--- src/rtl/l2_arbiter_if.sv ---
// Bundle of I-cache, D-cache and L2 register-slice signals seen by the L2 arbiter.
// The arbiter uses the slave view; the L1/L2 environment uses the master view.
interface l2_arbiter_if #(
  parameter int width = 256
);
  logic             icache_read;
  logic [31:0]      icache_address;
  logic [width-1:0] icache_rdata;
  logic             icache_resp;

  logic             dcache_read;
  logic             dcache_write;
  logic [31:0]      dcache_address;
  logic [width-1:0] dcache_wdata;
  logic [3:0]       dcache_byte_enable;
  logic [width-1:0] dcache_rdata;
  logic             dcache_resp;

  logic             L2cache_read;
  logic             L2cache_write;
  logic [31:0]      L2cache_address;
  logic [width-1:0] L2cache_wdata;
  logic [3:0]       L2cache_byte_enable;
  logic [width-1:0] L2cache_rdata;
  logic             L2cache_resp;

  modport slave (
    input  icache_read, icache_address,
    input  dcache_read, dcache_write, dcache_address, dcache_wdata, dcache_byte_enable,
    input  L2cache_rdata, L2cache_resp,
    output icache_rdata, icache_resp, dcache_rdata, dcache_resp,
    output L2cache_read, L2cache_write, L2cache_address, L2cache_wdata, L2cache_byte_enable
  );

  modport master (
    output icache_read, icache_address,
    output dcache_read, dcache_write, dcache_address, dcache_wdata, dcache_byte_enable,
    output L2cache_rdata, L2cache_resp,
    input  icache_rdata, icache_resp, dcache_rdata, dcache_resp,
    input  L2cache_read, L2cache_write, L2cache_address, L2cache_wdata, L2cache_byte_enable
  );
endinterface

--- src/rtl/l2_arbiter.sv ---
// Round-robin arbiter sharing one L2 register slice between the I-cache and D-cache.
// A grant is held until L2cache_resp; outputs decode the registered state only.
module l2_arbiter #(
  parameter int width = 256
) (
  input  logic        clk,
  input  logic        rst,
  l2_arbiter_if.slave bus
);

  typedef enum logic [1:0] {
    IDLE    = 2'd0,
    SERVE_I = 2'd1,
    SERVE_D = 2'd2
  } state_t;

  localparam logic GRANT_I = 1'b0;
  localparam logic GRANT_D = 1'b1;

  state_t state, state_next;
  logic   last_grant, last_grant_next;
  logic   i_req, d_req;

  assign i_req = bus.icache_read;
  assign d_req = bus.dcache_read | bus.dcache_write;

  // NOTE: sequential state uses non-blocking assignments so every register samples pre-edge values.
  always_ff @(posedge clk) begin
    if (rst) begin
      state      <= IDLE;
      last_grant <= GRANT_I;
    end else begin
      state      <= state_next;
      last_grant <= last_grant_next;
    end
  end

  // NOTE: every always_comb output gets a default first so no path can infer a latch.
  always_comb begin
    state_next      = state;
    last_grant_next = last_grant;
    unique case (state)
      IDLE: begin
        // On a tie, the cache that was not granted last time wins.
        if (i_req && (!d_req || last_grant == GRANT_D)) begin
          state_next      = SERVE_I;
          last_grant_next = GRANT_I;
        end else if (d_req) begin
          state_next      = SERVE_D;
          last_grant_next = GRANT_D;
        end
      end
      SERVE_I, SERVE_D: begin
        if (bus.L2cache_resp) state_next = IDLE;
      end
      default: state_next = IDLE;
    endcase
  end

  // Reset masks the outputs so an in-flight transaction never completes toward the L1.
  always_comb begin
    bus.L2cache_read        = 1'b0;
    bus.L2cache_write       = 1'b0;
    bus.L2cache_address     = '0;
    bus.L2cache_wdata       = '0;
    bus.L2cache_byte_enable = '0;
    bus.icache_resp         = 1'b0;
    bus.dcache_resp         = 1'b0;
    if (!rst) begin
      unique case (state)
        SERVE_I: begin
          bus.L2cache_read    = 1'b1;
          bus.L2cache_address = bus.icache_address;
          bus.icache_resp     = bus.L2cache_resp;
        end
        SERVE_D: begin
          bus.L2cache_read        = bus.dcache_read;
          bus.L2cache_write       = bus.dcache_write;
          bus.L2cache_address     = bus.dcache_address;
          bus.L2cache_wdata       = bus.dcache_wdata;
          bus.L2cache_byte_enable = bus.dcache_byte_enable;
          bus.dcache_resp         = bus.L2cache_resp;
        end
        default: ;
      endcase
    end
  end

  assign bus.icache_rdata = bus.L2cache_rdata;
  assign bus.dcache_rdata = bus.L2cache_rdata;

endmodule

--- src/flat_wrapper.sv ---
// flat-port wrapper written by rule: the top's interface ports become plain ports
module l2_arbiter_flat 
#(
  parameter int width = 256
)
  (clk, rst, bus_icache_read, bus_icache_address, bus_dcache_read, bus_dcache_write, bus_dcache_address, bus_dcache_wdata, bus_dcache_byte_enable, bus_L2cache_rdata, bus_L2cache_resp, bus_icache_rdata, bus_icache_resp, bus_dcache_rdata, bus_dcache_resp, bus_L2cache_read, bus_L2cache_write, bus_L2cache_address, bus_L2cache_wdata, bus_L2cache_byte_enable);
  l2_arbiter_if #(.width(width)) bus_i ();
  input  logic clk;
  input  logic rst;
  input wire logic [$bits(bus_i.icache_read)-1:0] bus_icache_read;
  input wire logic [$bits(bus_i.icache_address)-1:0] bus_icache_address;
  input wire logic [$bits(bus_i.dcache_read)-1:0] bus_dcache_read;
  input wire logic [$bits(bus_i.dcache_write)-1:0] bus_dcache_write;
  input wire logic [$bits(bus_i.dcache_address)-1:0] bus_dcache_address;
  input wire logic [$bits(bus_i.dcache_wdata)-1:0] bus_dcache_wdata;
  input wire logic [$bits(bus_i.dcache_byte_enable)-1:0] bus_dcache_byte_enable;
  input wire logic [$bits(bus_i.L2cache_rdata)-1:0] bus_L2cache_rdata;
  input wire logic [$bits(bus_i.L2cache_resp)-1:0] bus_L2cache_resp;
  output wire logic [$bits(bus_i.icache_rdata)-1:0] bus_icache_rdata;
  output wire logic [$bits(bus_i.icache_resp)-1:0] bus_icache_resp;
  output wire logic [$bits(bus_i.dcache_rdata)-1:0] bus_dcache_rdata;
  output wire logic [$bits(bus_i.dcache_resp)-1:0] bus_dcache_resp;
  output wire logic [$bits(bus_i.L2cache_read)-1:0] bus_L2cache_read;
  output wire logic [$bits(bus_i.L2cache_write)-1:0] bus_L2cache_write;
  output wire logic [$bits(bus_i.L2cache_address)-1:0] bus_L2cache_address;
  output wire logic [$bits(bus_i.L2cache_wdata)-1:0] bus_L2cache_wdata;
  output wire logic [$bits(bus_i.L2cache_byte_enable)-1:0] bus_L2cache_byte_enable;
  assign bus_i.icache_read = bus_icache_read;
  assign bus_i.icache_address = bus_icache_address;
  assign bus_i.dcache_read = bus_dcache_read;
  assign bus_i.dcache_write = bus_dcache_write;
  assign bus_i.dcache_address = bus_dcache_address;
  assign bus_i.dcache_wdata = bus_dcache_wdata;
  assign bus_i.dcache_byte_enable = bus_dcache_byte_enable;
  assign bus_i.L2cache_rdata = bus_L2cache_rdata;
  assign bus_i.L2cache_resp = bus_L2cache_resp;
  assign bus_icache_rdata = bus_i.icache_rdata;
  assign bus_icache_resp = bus_i.icache_resp;
  assign bus_dcache_rdata = bus_i.dcache_rdata;
  assign bus_dcache_resp = bus_i.dcache_resp;
  assign bus_L2cache_read = bus_i.L2cache_read;
  assign bus_L2cache_write = bus_i.L2cache_write;
  assign bus_L2cache_address = bus_i.L2cache_address;
  assign bus_L2cache_wdata = bus_i.L2cache_wdata;
  assign bus_L2cache_byte_enable = bus_i.L2cache_byte_enable;
  l2_arbiter #(.width(width)) u_core (.clk(clk), .rst(rst), .bus(bus_i));
endmodule
--- config.mk ---
export PLATFORM = asap7
export DESIGN_NAME = l2_arbiter_flat
export DESIGN_NICKNAME = d
export VERILOG_FILES = /design/src/rtl/l2_arbiter_if.sv /design/src/rtl/l2_arbiter.sv /design/src/flat_wrapper.sv
export SDC_FILE = /design/constraint.sdc
export NUM_CORES = 1
export LEC_CHECK = 0
export ABC_AREA = 1
export BUFFER_PORTS_ARGS = -buffer_cell BUFx2_ASAP7_75t_R
export CAP_MARGIN = 10
export CORE_AREA = 1 1 46.3 46.5
export CORNER = BC
export CTS_BUF_LIST = BUFx16f_ASAP7_75t_R
export DETAILED_ROUTE_END_ITERATION = 12
export DIE_AREA = 0 0 47.3 47.5
export PLACE_DENSITY_LB_ADDON = 0.1
export SYNTH_ARGS = -nofsm -noshare
export SYNTH_HDL_FRONTEND = slang
export SYNTH_SLANG_ARGS = --single-unit
--- constraint.sdc ---
# times in ps, capacitances in fF
create_clock -name clk -period 500 [get_ports clk]
set_input_delay 125 -clock clk [delete_from_list [all_inputs] [get_ports clk]]
set_output_delay 125 -clock clk [all_outputs]
set_load 2 [all_outputs]
# Word-level counts from Yosys, hierarchy flattened
# Index checks and enable logic that the tools add are counted.
# classes
n_eq_ne	4
n_mux	20
n_bitwise	1
reduce_logical	8
# ops
cell	n
2-to-1 mux 256 bit	2
case mux 32 bit (2 select lines)	1
2-to-1 mux 32 bit	1
2-to-1 mux 1 bit	9
2-to-1 mux 4 bit	2
2-to-1 mux 2 bit	3
case mux 2 bit (2 select lines)	1
AND reduction 2 bit	2
inequality test 3 x 1 -> 1 bit, second input constant	1
equality test 2 x 1 -> 1 bit, second input constant	1
equality test 2 bit, second input constant	1
logical NOT 2 bit	1
inequality test 2 bit, second input constant	1
case mux 1 bit (2 select lines)	1
nonzero test 2 bit	1
OR reduction 2 bit	1
logical AND 1 bit	1
logical NOT 1 bit	1
logical OR 1 bit	1
OR 1 bit	1
# totals
register_bits	3
input_bits	586
out_inout_bits	808
elab_cells	35

# Logic depth before layout (Yosys ltp)
# Gate-level depths: netlist (run 1).
# logic_depth
depth_word	6
mapped_depth	6
depth_no_buf	4

# Worst setup path before layout (run 1)
# OpenSTA, ideal clock, no wires.
# synth_timing
path_type	input to output
startpoint	in rst
endpoint	out bus_L2cache_wdata[198]
arrival_ps	215.8
required_ps	375.0
setup_slack_ps	159.2
stages	5
n_path_buf	3
cell_sequence	BUFx3 > INVx3 > BUFx3 > BUFx2 > AND3x1
# synth_between
elab_chain_len	1
# synth_lines
element	line	rtl
start, declared	flat_wrapper.sv:9	input logic rst;
2-to-1 mux 256 bit	l2_arbiter.sv:69	if (!rst) begin
end, declared	flat_wrapper.sv:26	output wire logic [$bits(bus_i.L2cache_wdata)-1:0] bus_L2cache_wdata;
# No other way between the ends.

# Worst setup path after layout (run 1)
# layout_timing
startpoint	reg u_core.state[0]
endpoint	out bus_L2cache_wdata[85]
# layout_between
elab_chain_len	3
# layout_lines
element	line	rtl
start, declared	l2_arbiter.sv:20	state_t state, state_next;
start signal, assigned	l2_arbiter.sv:33	state <= state_next;
equality test 2 bit	l2_arbiter.sv:70	unique case (state)
2-to-1 mux 256 bit	l2_arbiter.sv:70	
2-to-1 mux 256 bit	l2_arbiter.sv:69	
# No other way between the ends.

==> results.toml, run 1 <==
[status]
outcome = "complete, no violations"

[cts]
post_cts_resized = 0
cts_sinks = 3
cts_setup_buffers = 0
numCtsBuffers = 3
htreeDepth = 1
insertion_delay_ps = 28
postCtsHoldBufs = 0
tritoncts = "built"
root_buffer = "BUFx16f"
clockBufferDepth = 2
clk_pin_slew_worst_paths_ps = 5

[timing]
holdWs_ps = 52.92
period_needed_ps = 433.7
rsz0062_at_grt = "false"
slew_headroom = 0.2159
fmax_mhz = 2306
fin_tns_setup_ps = 0
hold_viol = 0
fin_skew_ps = 0.5996
setup_viol = 0
tightest_slew_ps = 250.9
finalMaxSlewViolations = 0
period_share = 0.8674

[place]
placed_area_um2 = 93.31
portBuffers = 625
dpl.hpwl_mm = 10.87
gp_congestion = 0.5642
dp.cells = 1416

[yosys]
synth_fp_nets = 1521
synth_area_leaders = "BUFx2 (54%), AND3x1 (30%), AOI22x1 (6.1%)"
synth_commonest_cells = "BUFx2 (564), AND3x1 (263), NOR2x1 (35)"
ys_warn_count = 1
synth_area_per_cell_um2 = 0.08162
synth.top_cell.area_share = 0.5388
synth_area_um2 = 76.31
async_flop_share = 0
ys_seq_elements = 3
synth_most_common_cell = "BUFx2"
yosysTopAreaCell = "BUFx2"
ys_seq_area_frac = 0.01146
netlist_instances = 935
synth-main-ff-cell = "DFFHQNx1"
synthDistinctLibCells = 19

[final_layout]
finalNonFillerCells = 1420
fillers = 7555
n_antenna_cell = 0
final_area_um2 = 94.32
nNetsFinal = 1586
areaGrowthSynthToFinish_pct = 23.60
drive_gt1_frac = 0.6507

[worst_setup_path]
critPathKind = "register to output port"
critPathBufInv = 3
path_max_fanout = 91
cpMaxStageDelayCell = "NOR2x2"
critPathMaxStageDelay_ps = 46
cp_cell_sequence = "INVx2, NOR2x2, BUFx6f, AND3x1, BUFx2"
path_delay_family = "simple AND/OR/NAND/NOR gates"
cp-end-kind = "output port"
arrival_ps = 309
required_ps = 375
worst_setup_path_start_kind = "register"

[floorplan]
start_util = 0.03718
coreArea_mm2 = 0.002053
fp.dieW_um = 47.30
die-area_mm2 = 0.002247
die_y_um = 47.50
rows = 168
ios = 1394

[grt]
grt_first_pass_wirelength_mm = 13.23
use_m2 = 0.08283
grtUsagem4 = 0.07238
gr-total-overflow = 0
grtUsageTotal = 0.05835
grt_pass1_vias = 8450
grt_start_max_net_pins = 92
grt-busiest-layer = "M2"
grt.m3_usage = 0.06726

[routing]
dr.pass1.iters = 4
drt-vias-per-instance = 6.216
drc = 0
ant_nets = 0
routedWlPerCell_um = 8.157
drtIter0Drc = 164
routed_wl_mm = 11.58
dr_total_vias = 8827

[power_and_ir_drop]
p_sw_frac = 0.4721
irDropWorstVdd_mv = 1.635
p_seq_frac = 0.033
p_switching_uw = 177.0
power.internal_uw = 197.9
p_comb_frac = 0.795
p_leak_uw = 0.05784
power.density_mw_per_mm2 = 3975
p_clk_frac = 0.173

[flow_run]
drv_cap = 0

[worst_hold_path]
worstHoldPathType = "register to register"
==> worst register-to-register path, stage delays in order, from the launching register on <==
cell	delay (ps)
DFFHQNx1	46
NOR2x2	49
BUFx6f	47
NAND2x1	26
AOI21x1	10
==> state kept, by name (all words and copies together), names as in the netlist <==
name,flops
u_core.state,2
u_core.last_grant,1
==> area by class of cell <==
| cell class | count | area, µm² | share of cell area |
|---|---|---|---|
| repair buffers | 641 | 47.49 | 0.5035 |
| flip-flops and latches | 3 | 0.8748 | 0.009275 |
| clock buffers | 3 | 0.9623 | 0.01020 |
| inverters | 6 | 0.3353 | 0.003555 |
| multi-input cells | 345 | 32.34 | 0.3429 |
| well taps | 421 | 12.28 | 0.1302 |
| clock inverters | 1 | 0.04374 | 0.0004638 |
==> power groups by stage <==
stage,Sequential [µW],Combinational [µW],Clock (µW)
global placement,12.3,309,0
global route,12.3,321,65.8
detailed placement,12.3,309,0
floorplan,12.2,285,0
CTS,12.2,310,64.7
finish,12.2,298,64.7
==> through the flow <==
step	utilization	total power, µW	setup slack [ps]
after CTS	0.04595	386.5	72.06
after floorplan	-	297.7	159.2
after global routing	0.04595	399.1	40.36
after global placement	0.04546	321.7	74.26
after detailed placement	0.04546	321.3	74.62
final	0.04595	374.9	66.29
==> metal layers <==
| metal | up-vias | wire (µm) |
|---|---|---|
| M1 | 2679 | - |
| M2 | 3848 | 3046 |
| M3 | 949 | 3030 |
| M4 | 1053 | 2691 |
| M5 | 274 | 2475 |
| M6 | 24 | 309 |
| M7 | - | 30 |
==> cells by family (layout without fill, tap and decap cells) <==
logic type             count (synthesis)  in the layout  share of synthesized area
buffers and inverters                587            651                     0.5648
and+or+nand+nor                      307            307                     0.3536
AOI/OAI and AO/OA                     38             38                    0.07012
DFF                                    3              3                    0.01146
==> layout by cell type (no fill, tap or decap), drive strengths merged <==
cell	Yosys	final
DFFHQN	3	3
AOI21	3	3
BUF	581	644
NOR2	36	36
NAND3	1	1
AOI22	32	32
AND2	2	2
AND3	263	263
NAND2	5	5
INV	6	7
OAI21	2	2
OA21	1	1
==> worst paths after layout <==
path                startpoint  depth (start not counted)                     to  slack (ps)
max            u_core.state[0]                          5  bus_L2cache_wdata[85]          66
min          u_core.last_grant                          3      u_core.last_grant          53
max reg2reg    u_core.state[1]                          4        u_core.state[1]         315
min reg2reg  u_core.last_grant                          3      u_core.last_grant          53
Note: power is estimated with default switching activity, not from simulation.
==> run 2, diff against run 1 <==
- REMOVE_ABC_BUFFERS: default -> 1
==> run 2 against run 1 <==
Power decreased by 3.4%. Cell count is 0.28% lower. First-iteration DRC count is 140% higher. Largest power group unchanged. Combinational power fell by 4%. Largest cell class unchanged. Via count increased by 15%. Clock power down 0.8%. Design area down 0.51%. Sequential power about the same. Register-to-register slack better by 9.9 ps.
==> results.toml, run 2 (synthesis results as in run 1) <==
[grt]
grtUsageTotal = 0.1152
grt.m3_usage = 0.04588
grt-busiest-layer = "M5"
grt_start_max_net_pins = 97
grt_pass1_vias = 8688
use_m2 = 0.06471
gr-total-overflow = 0
grt_first_pass_wirelength_mm = 24.24
grtUsagem4 = 0.1807

[worst_setup_path]
worst_setup_path_start_kind = "input port"
r2r_start = "u_core.state[0]"
crit_top_cell = "BUFx2"
cp-end-kind = "output port"
critPathKind = "input port to output port"
arrival_ps = 293
path_delay_family = "buffers and inverters"
critPathMaxStageDelay_ps = 37
critPathBufInv = 5
path_max_fanout = 44
cpMaxStageDelayCell = "BUFx3"
required_ps = 375
cp_cell_sequence = "BUFx2, INVx4, BUFx6f, BUFx3, AND3x1, BUFx2"
critPathLaunch = "rst"

[place]
dp.cells = 1412
portBuffers = 625
dpl.hpwl_mm = 21.13
gp_congestion = 0.6419

[cts]
cts_sinks = 3
postCtsHoldBufs = 0
cts_setup_buffers = 0
post_cts_resized = 0
insertion_delay_ps = 28
clockBufferDepth = 2
numCtsBuffers = 3
clk_pin_slew_worst_paths_ps = 5
htreeDepth = 1
tritoncts = "built"
root_buffer = "BUFx16f"

[floorplan]
fp.dieW_um = 47.30
rows = 168
coreArea_mm2 = 0.002053
die-area_mm2 = 0.002247
ios = 1394
die_y_um = 47.50
start_util = 0.03718

[timing]
finalMaxSlewViolations = 0
hold_viol = 0
setup_viol = 0
fin_skew_ps = 0.5290
rsz0062_at_grt = "false"
period_needed_ps = 418.2
fmax_mhz = 2391
period_share = 0.8364
tightest_slew_ps = 202.0
slew_headroom = 0.3688

[routing]
drtIter0Drc = 388
drt-vias-per-instance = 7.162
ant_nets = 0
routedWlPerCell_um = 16.00
drc = 0
dr.pass1.iters = 4
dr_total_vias = 10140
routed_wl_mm = 22.66

[final_layout]
nNetsFinal = 1582
drive_gt1_frac = 0.6492
final_common_cell = "BUFx2"
regArea_um2 = 0.8748
multi_input_area_um2 = 32.34
fillers = 7468
post-route-util = 0.04572
areaGrowthSynthToFinish_pct = 22.96
largest_register = "u_core.state"
n_antenna_cell = 0
top_regs = "u_core.state (2), u_core.last_grant (1)"
finalNonFillerCells = 1416
layout_common_cells = "BUFx2 (625), AND3x1 (263), NOR2x1 (35)"
largest_reg_flops = 2

[power_and_ir_drop]
p_seq_frac = 0.034
p_comb_frac = 0.789
p_switching_uw = 166.7
power.density_mw_per_mm2 = 3858
p_clk_frac = 0.177
p_sw_frac = 0.4605
irDropWorstVdd_mv = 1.050
power.internal_uw = 195.3
p_leak_uw = 0.05740

[status]
outcome = "complete, no violations"

[flow_run]
drv_cap = 0

[worst_hold_path]
min_from = "u_core.last_grant"
worstHoldPathType = "register to register"
-- run 2: cell types whose count changed in the layout (fill, tap and decap cells not counted) --
cell    change
BUFx3       -2
BUFx6f      -2
INVx4       +1
INVx5       -1
-- run 2: path summary, 6_finish.rpt --
kind / endpoint / slack [ps] / depth (start not counted)
max reg2reg: u_core.state[0] / 324 / 4
max: bus_L2cache_wdata[11] / 82 / 6
min: u_core.last_grant / 52 / 3
min reg2reg: u_core.last_grant / 52 / 3
-- run 2: tightest hold or removal path, stage by stage (launching register included) --
cell and delay [ps]:
DFFHQNx1 37, INVx1 8, NOR2x1 8, NOR2x1 8
-- run 2: area by class of cell --
type	count	area share
Sequential cell	3	0.009323
Timing Repair Buffer	637	0.5011
Tap cell	421	0.1308
Clock inverter	1	0.0004661
Clock buffer	3	0.01025
Inverter	6	0.003418
Multi-Input combinational cell	345	0.3446
-- run 2: power by group through the flow --
stage	Combinational, µW	Sequential, µW	Clock (µW)
2_1_floorplan	169	12.2	0
3_3_place_gp	292	12.3	0
3_5_place_dp	289	12.3	0
4_1_cts	290	12.2	64.3
5_1_grt	302	12.2	65.6
6_report	286	12.1	64.2
-- run 2: per-stage QoR --
stage | instance area (µm²) | setup WS, ps | power, µW | hold WS [ps] | TNS [ps]
2_1_floorplan | 33.52 | -29.75 | 181.0 | 49.28 | -6329
3_3_place_gp | 92.83 | 83.41 | 304.2 | 51.66 | 0
3_5_place_dp | 92.83 | 82.84 | 301.5 | 51.39 | 0
4_1_cts | 93.84 | 82.13 | 366.3 | 52.14 | 0
5_1_grt | 93.84 | 60.30 | 379.5 | 57.01 | 0
6_report | 93.84 | 81.79 | 362.1 | 52.36 | 0
-- run 2: layer usage --
metal	vias to the layer above	wire length [µm]
M1	2671	-
M2	3929	2486
M3	1475	2232
M4	1399	6479
M5	464	7034
M6	204	2515
M7	-	1909
==> run 3, diff against run 2 <==
- CORE_AREA: 1 1 46.3 46.5 -> 1 1 46.6 46.8
- DIE_AREA: 0 0 47.3 47.5 -> 0 0 47.6 47.8
- clock period: 500 -> 390 ps (I/O delays scaled with it)
==> run 3 against run 2 <==
Design area up 1.2%. Clock-buffer cell count unchanged. Hold slack worse by 1.3 ps. Non-clock buffer count up 12. Clock skew up 0.11 ps.
==> results.toml, run 3 (synthesis results as in run 1) <==
[place]
dpl.hpwl_mm = 21.96
portBuffers = 625
gp_congestion = 0.6387

[cts]
cts_setup_buffers = 0
tritoncts = "built"
clk_pin_slew_worst_paths_ps = 5
root_buffer = "BUFx16f"
post_cts_resized = 0
numCtsBuffers = 3
clockBufferDepth = 2
htreeDepth = 1
insertion_delay_ps = 29
postCtsHoldBufs = 0
cts_sinks = 3

[power_and_ir_drop]
power.density_mw_per_mm2 = 4971
finalPower_uw = 471.9
irDropWorstVdd_mv = 1.692
p_leak_uw = 0.05827

[floorplan]
start_util = 0.03674
ios = 1394
rows = 169
coreArea_mm2 = 0.002077
fp.dieW_um = 47.60
die_y_um = 47.80
die-area_mm2 = 0.002275

[routing]
routedWlPerCell_um = 16.35
dr.pass1.iters = 4
routed_wl_mm = 23.38
drt-vias-per-instance = 7.006
m4_length_mm = 6.369
ant_nets = 0
drt-m2-wl_mm = 2.460
drtIter0Drc = 301
drc = 0
dr_total_vias = 10020
wl_m3_mm = 2.270

[timing]
period_needed_ps = 363.9
fmax_mhz = 2748
tightest_slew_ps = 149.7
hold_viol = 0
period_share = 0.9330
finalMaxSlewViolations = 0
fin_skew_ps = 0.6399
slew_headroom = 0.5323
setup_viol = 0
rsz0062_at_grt = "false"

[final_layout]
multi_input_area_um2 = 32.34
final_common_cell = "BUFx2"
n_antenna_cell = 0
layout_common_cells = "BUFx2 (625), AND3x1 (263), NOR2x1 (35)"
nNetsFinal = 1594
areaGrowthSynthToFinish_pct = 24.42
largest_reg_flops = 2
largest_register = "u_core.state"
fillers = 7579
post-route-util = 0.04571
drive_gt1_frac = 0.6534
top_regs = "u_core.state (2), u_core.last_grant (1)"
regArea_um2 = 0.8748

[grt]
use_m2 = 0.06564
grt_start_max_net_pins = 79
grt.m3_usage = 0.04707
grtUsageTotal = 0.1177
grtUsagem4 = 0.1769
grt_pass1_vias = 8551
grt_first_pass_wirelength_mm = 25.03
gr-total-overflow = 0
grt-busiest-layer = "M5"

[worst_hold_path]
min_from = "u_core.last_grant"
holdPathStages = 3
worstHoldPathType = "register to register"

[worst_setup_path]
worst-r2r-cell-count = 3
critPathKind = "input port to output port"
ff2ff_setup_slack_ps = 258
arrival_ps = 266
rr_endpoint = "u_core.state[1]"
cp-end-kind = "output port"
worst_setup_path_start_kind = "input port"
required_ps = 293
path_max_fanout = 78
r2r_start = "u_core.state[1]"
endpoint = "bus_L2cache_wdata[48]"
critPathLaunch = "rst"

[flow_run]
drv_cap = 0

[status]
outcome = "complete, no violations"
run 3: worst min path at each step:
stage,endpoint,slack (ps)
detailed placement,u_core.last_grant,51
global placement,u_core.last_grant,51
global route,u_core.last_grant,55
floorplan,u_core.last_grant,49
CTS,u_core.last_grant,52
finish,u_core.last_grant,51
run 3: cell type report:
class,count,share of cell area
Multi-Input combinational cell,345,0.3406
Sequential cell,3,0.009214
Inverter,6,0.003378
Clock inverter,1,0.0004607
Timing Repair Buffer,649,0.5063
Clock buffer,3,0.01014
Tap cell,423,0.1299
run 3: critical path, stage by stage:
cell and delay, ps:
BUFx2 19, INVx4 21, BUFx6f 26, AND3x1 31, BUFx2 18
run 3: metal layers:
metal,vias to the layer above,part of all wire
M1,2695,-
M6,249,0.11
M2,3816,0.11
M4,1411,0.27
M3,1427,0.097
M7,-,0.10
M5,421,0.32
run 3: through the flow:
stage               setup WS, ps  TNS (ps)  hold WS (ps)  instance area, µm²  instances
floorplan                 -112.3    -30671         49.28               33.52        354
global placement           40.54         0         51.08               93.94       1426
detailed placement         41.20         0         50.65               93.94       1426
CTS                        40.47         0         51.63               94.95       1430
global route               19.37         0         54.61               94.95       1430
finish                     26.11         0         51.02               94.95       1430
run 3: report_power, final:
part | internal, µW | switching, µW | leakage, µW
Sequential | 14.0 | 1.53 | 0.000481
Clock | 70.1 | 12.4 | 0.000995
Combinational | 168 | 206 | 0.0568
Total | 252 | 220 | 0.0583
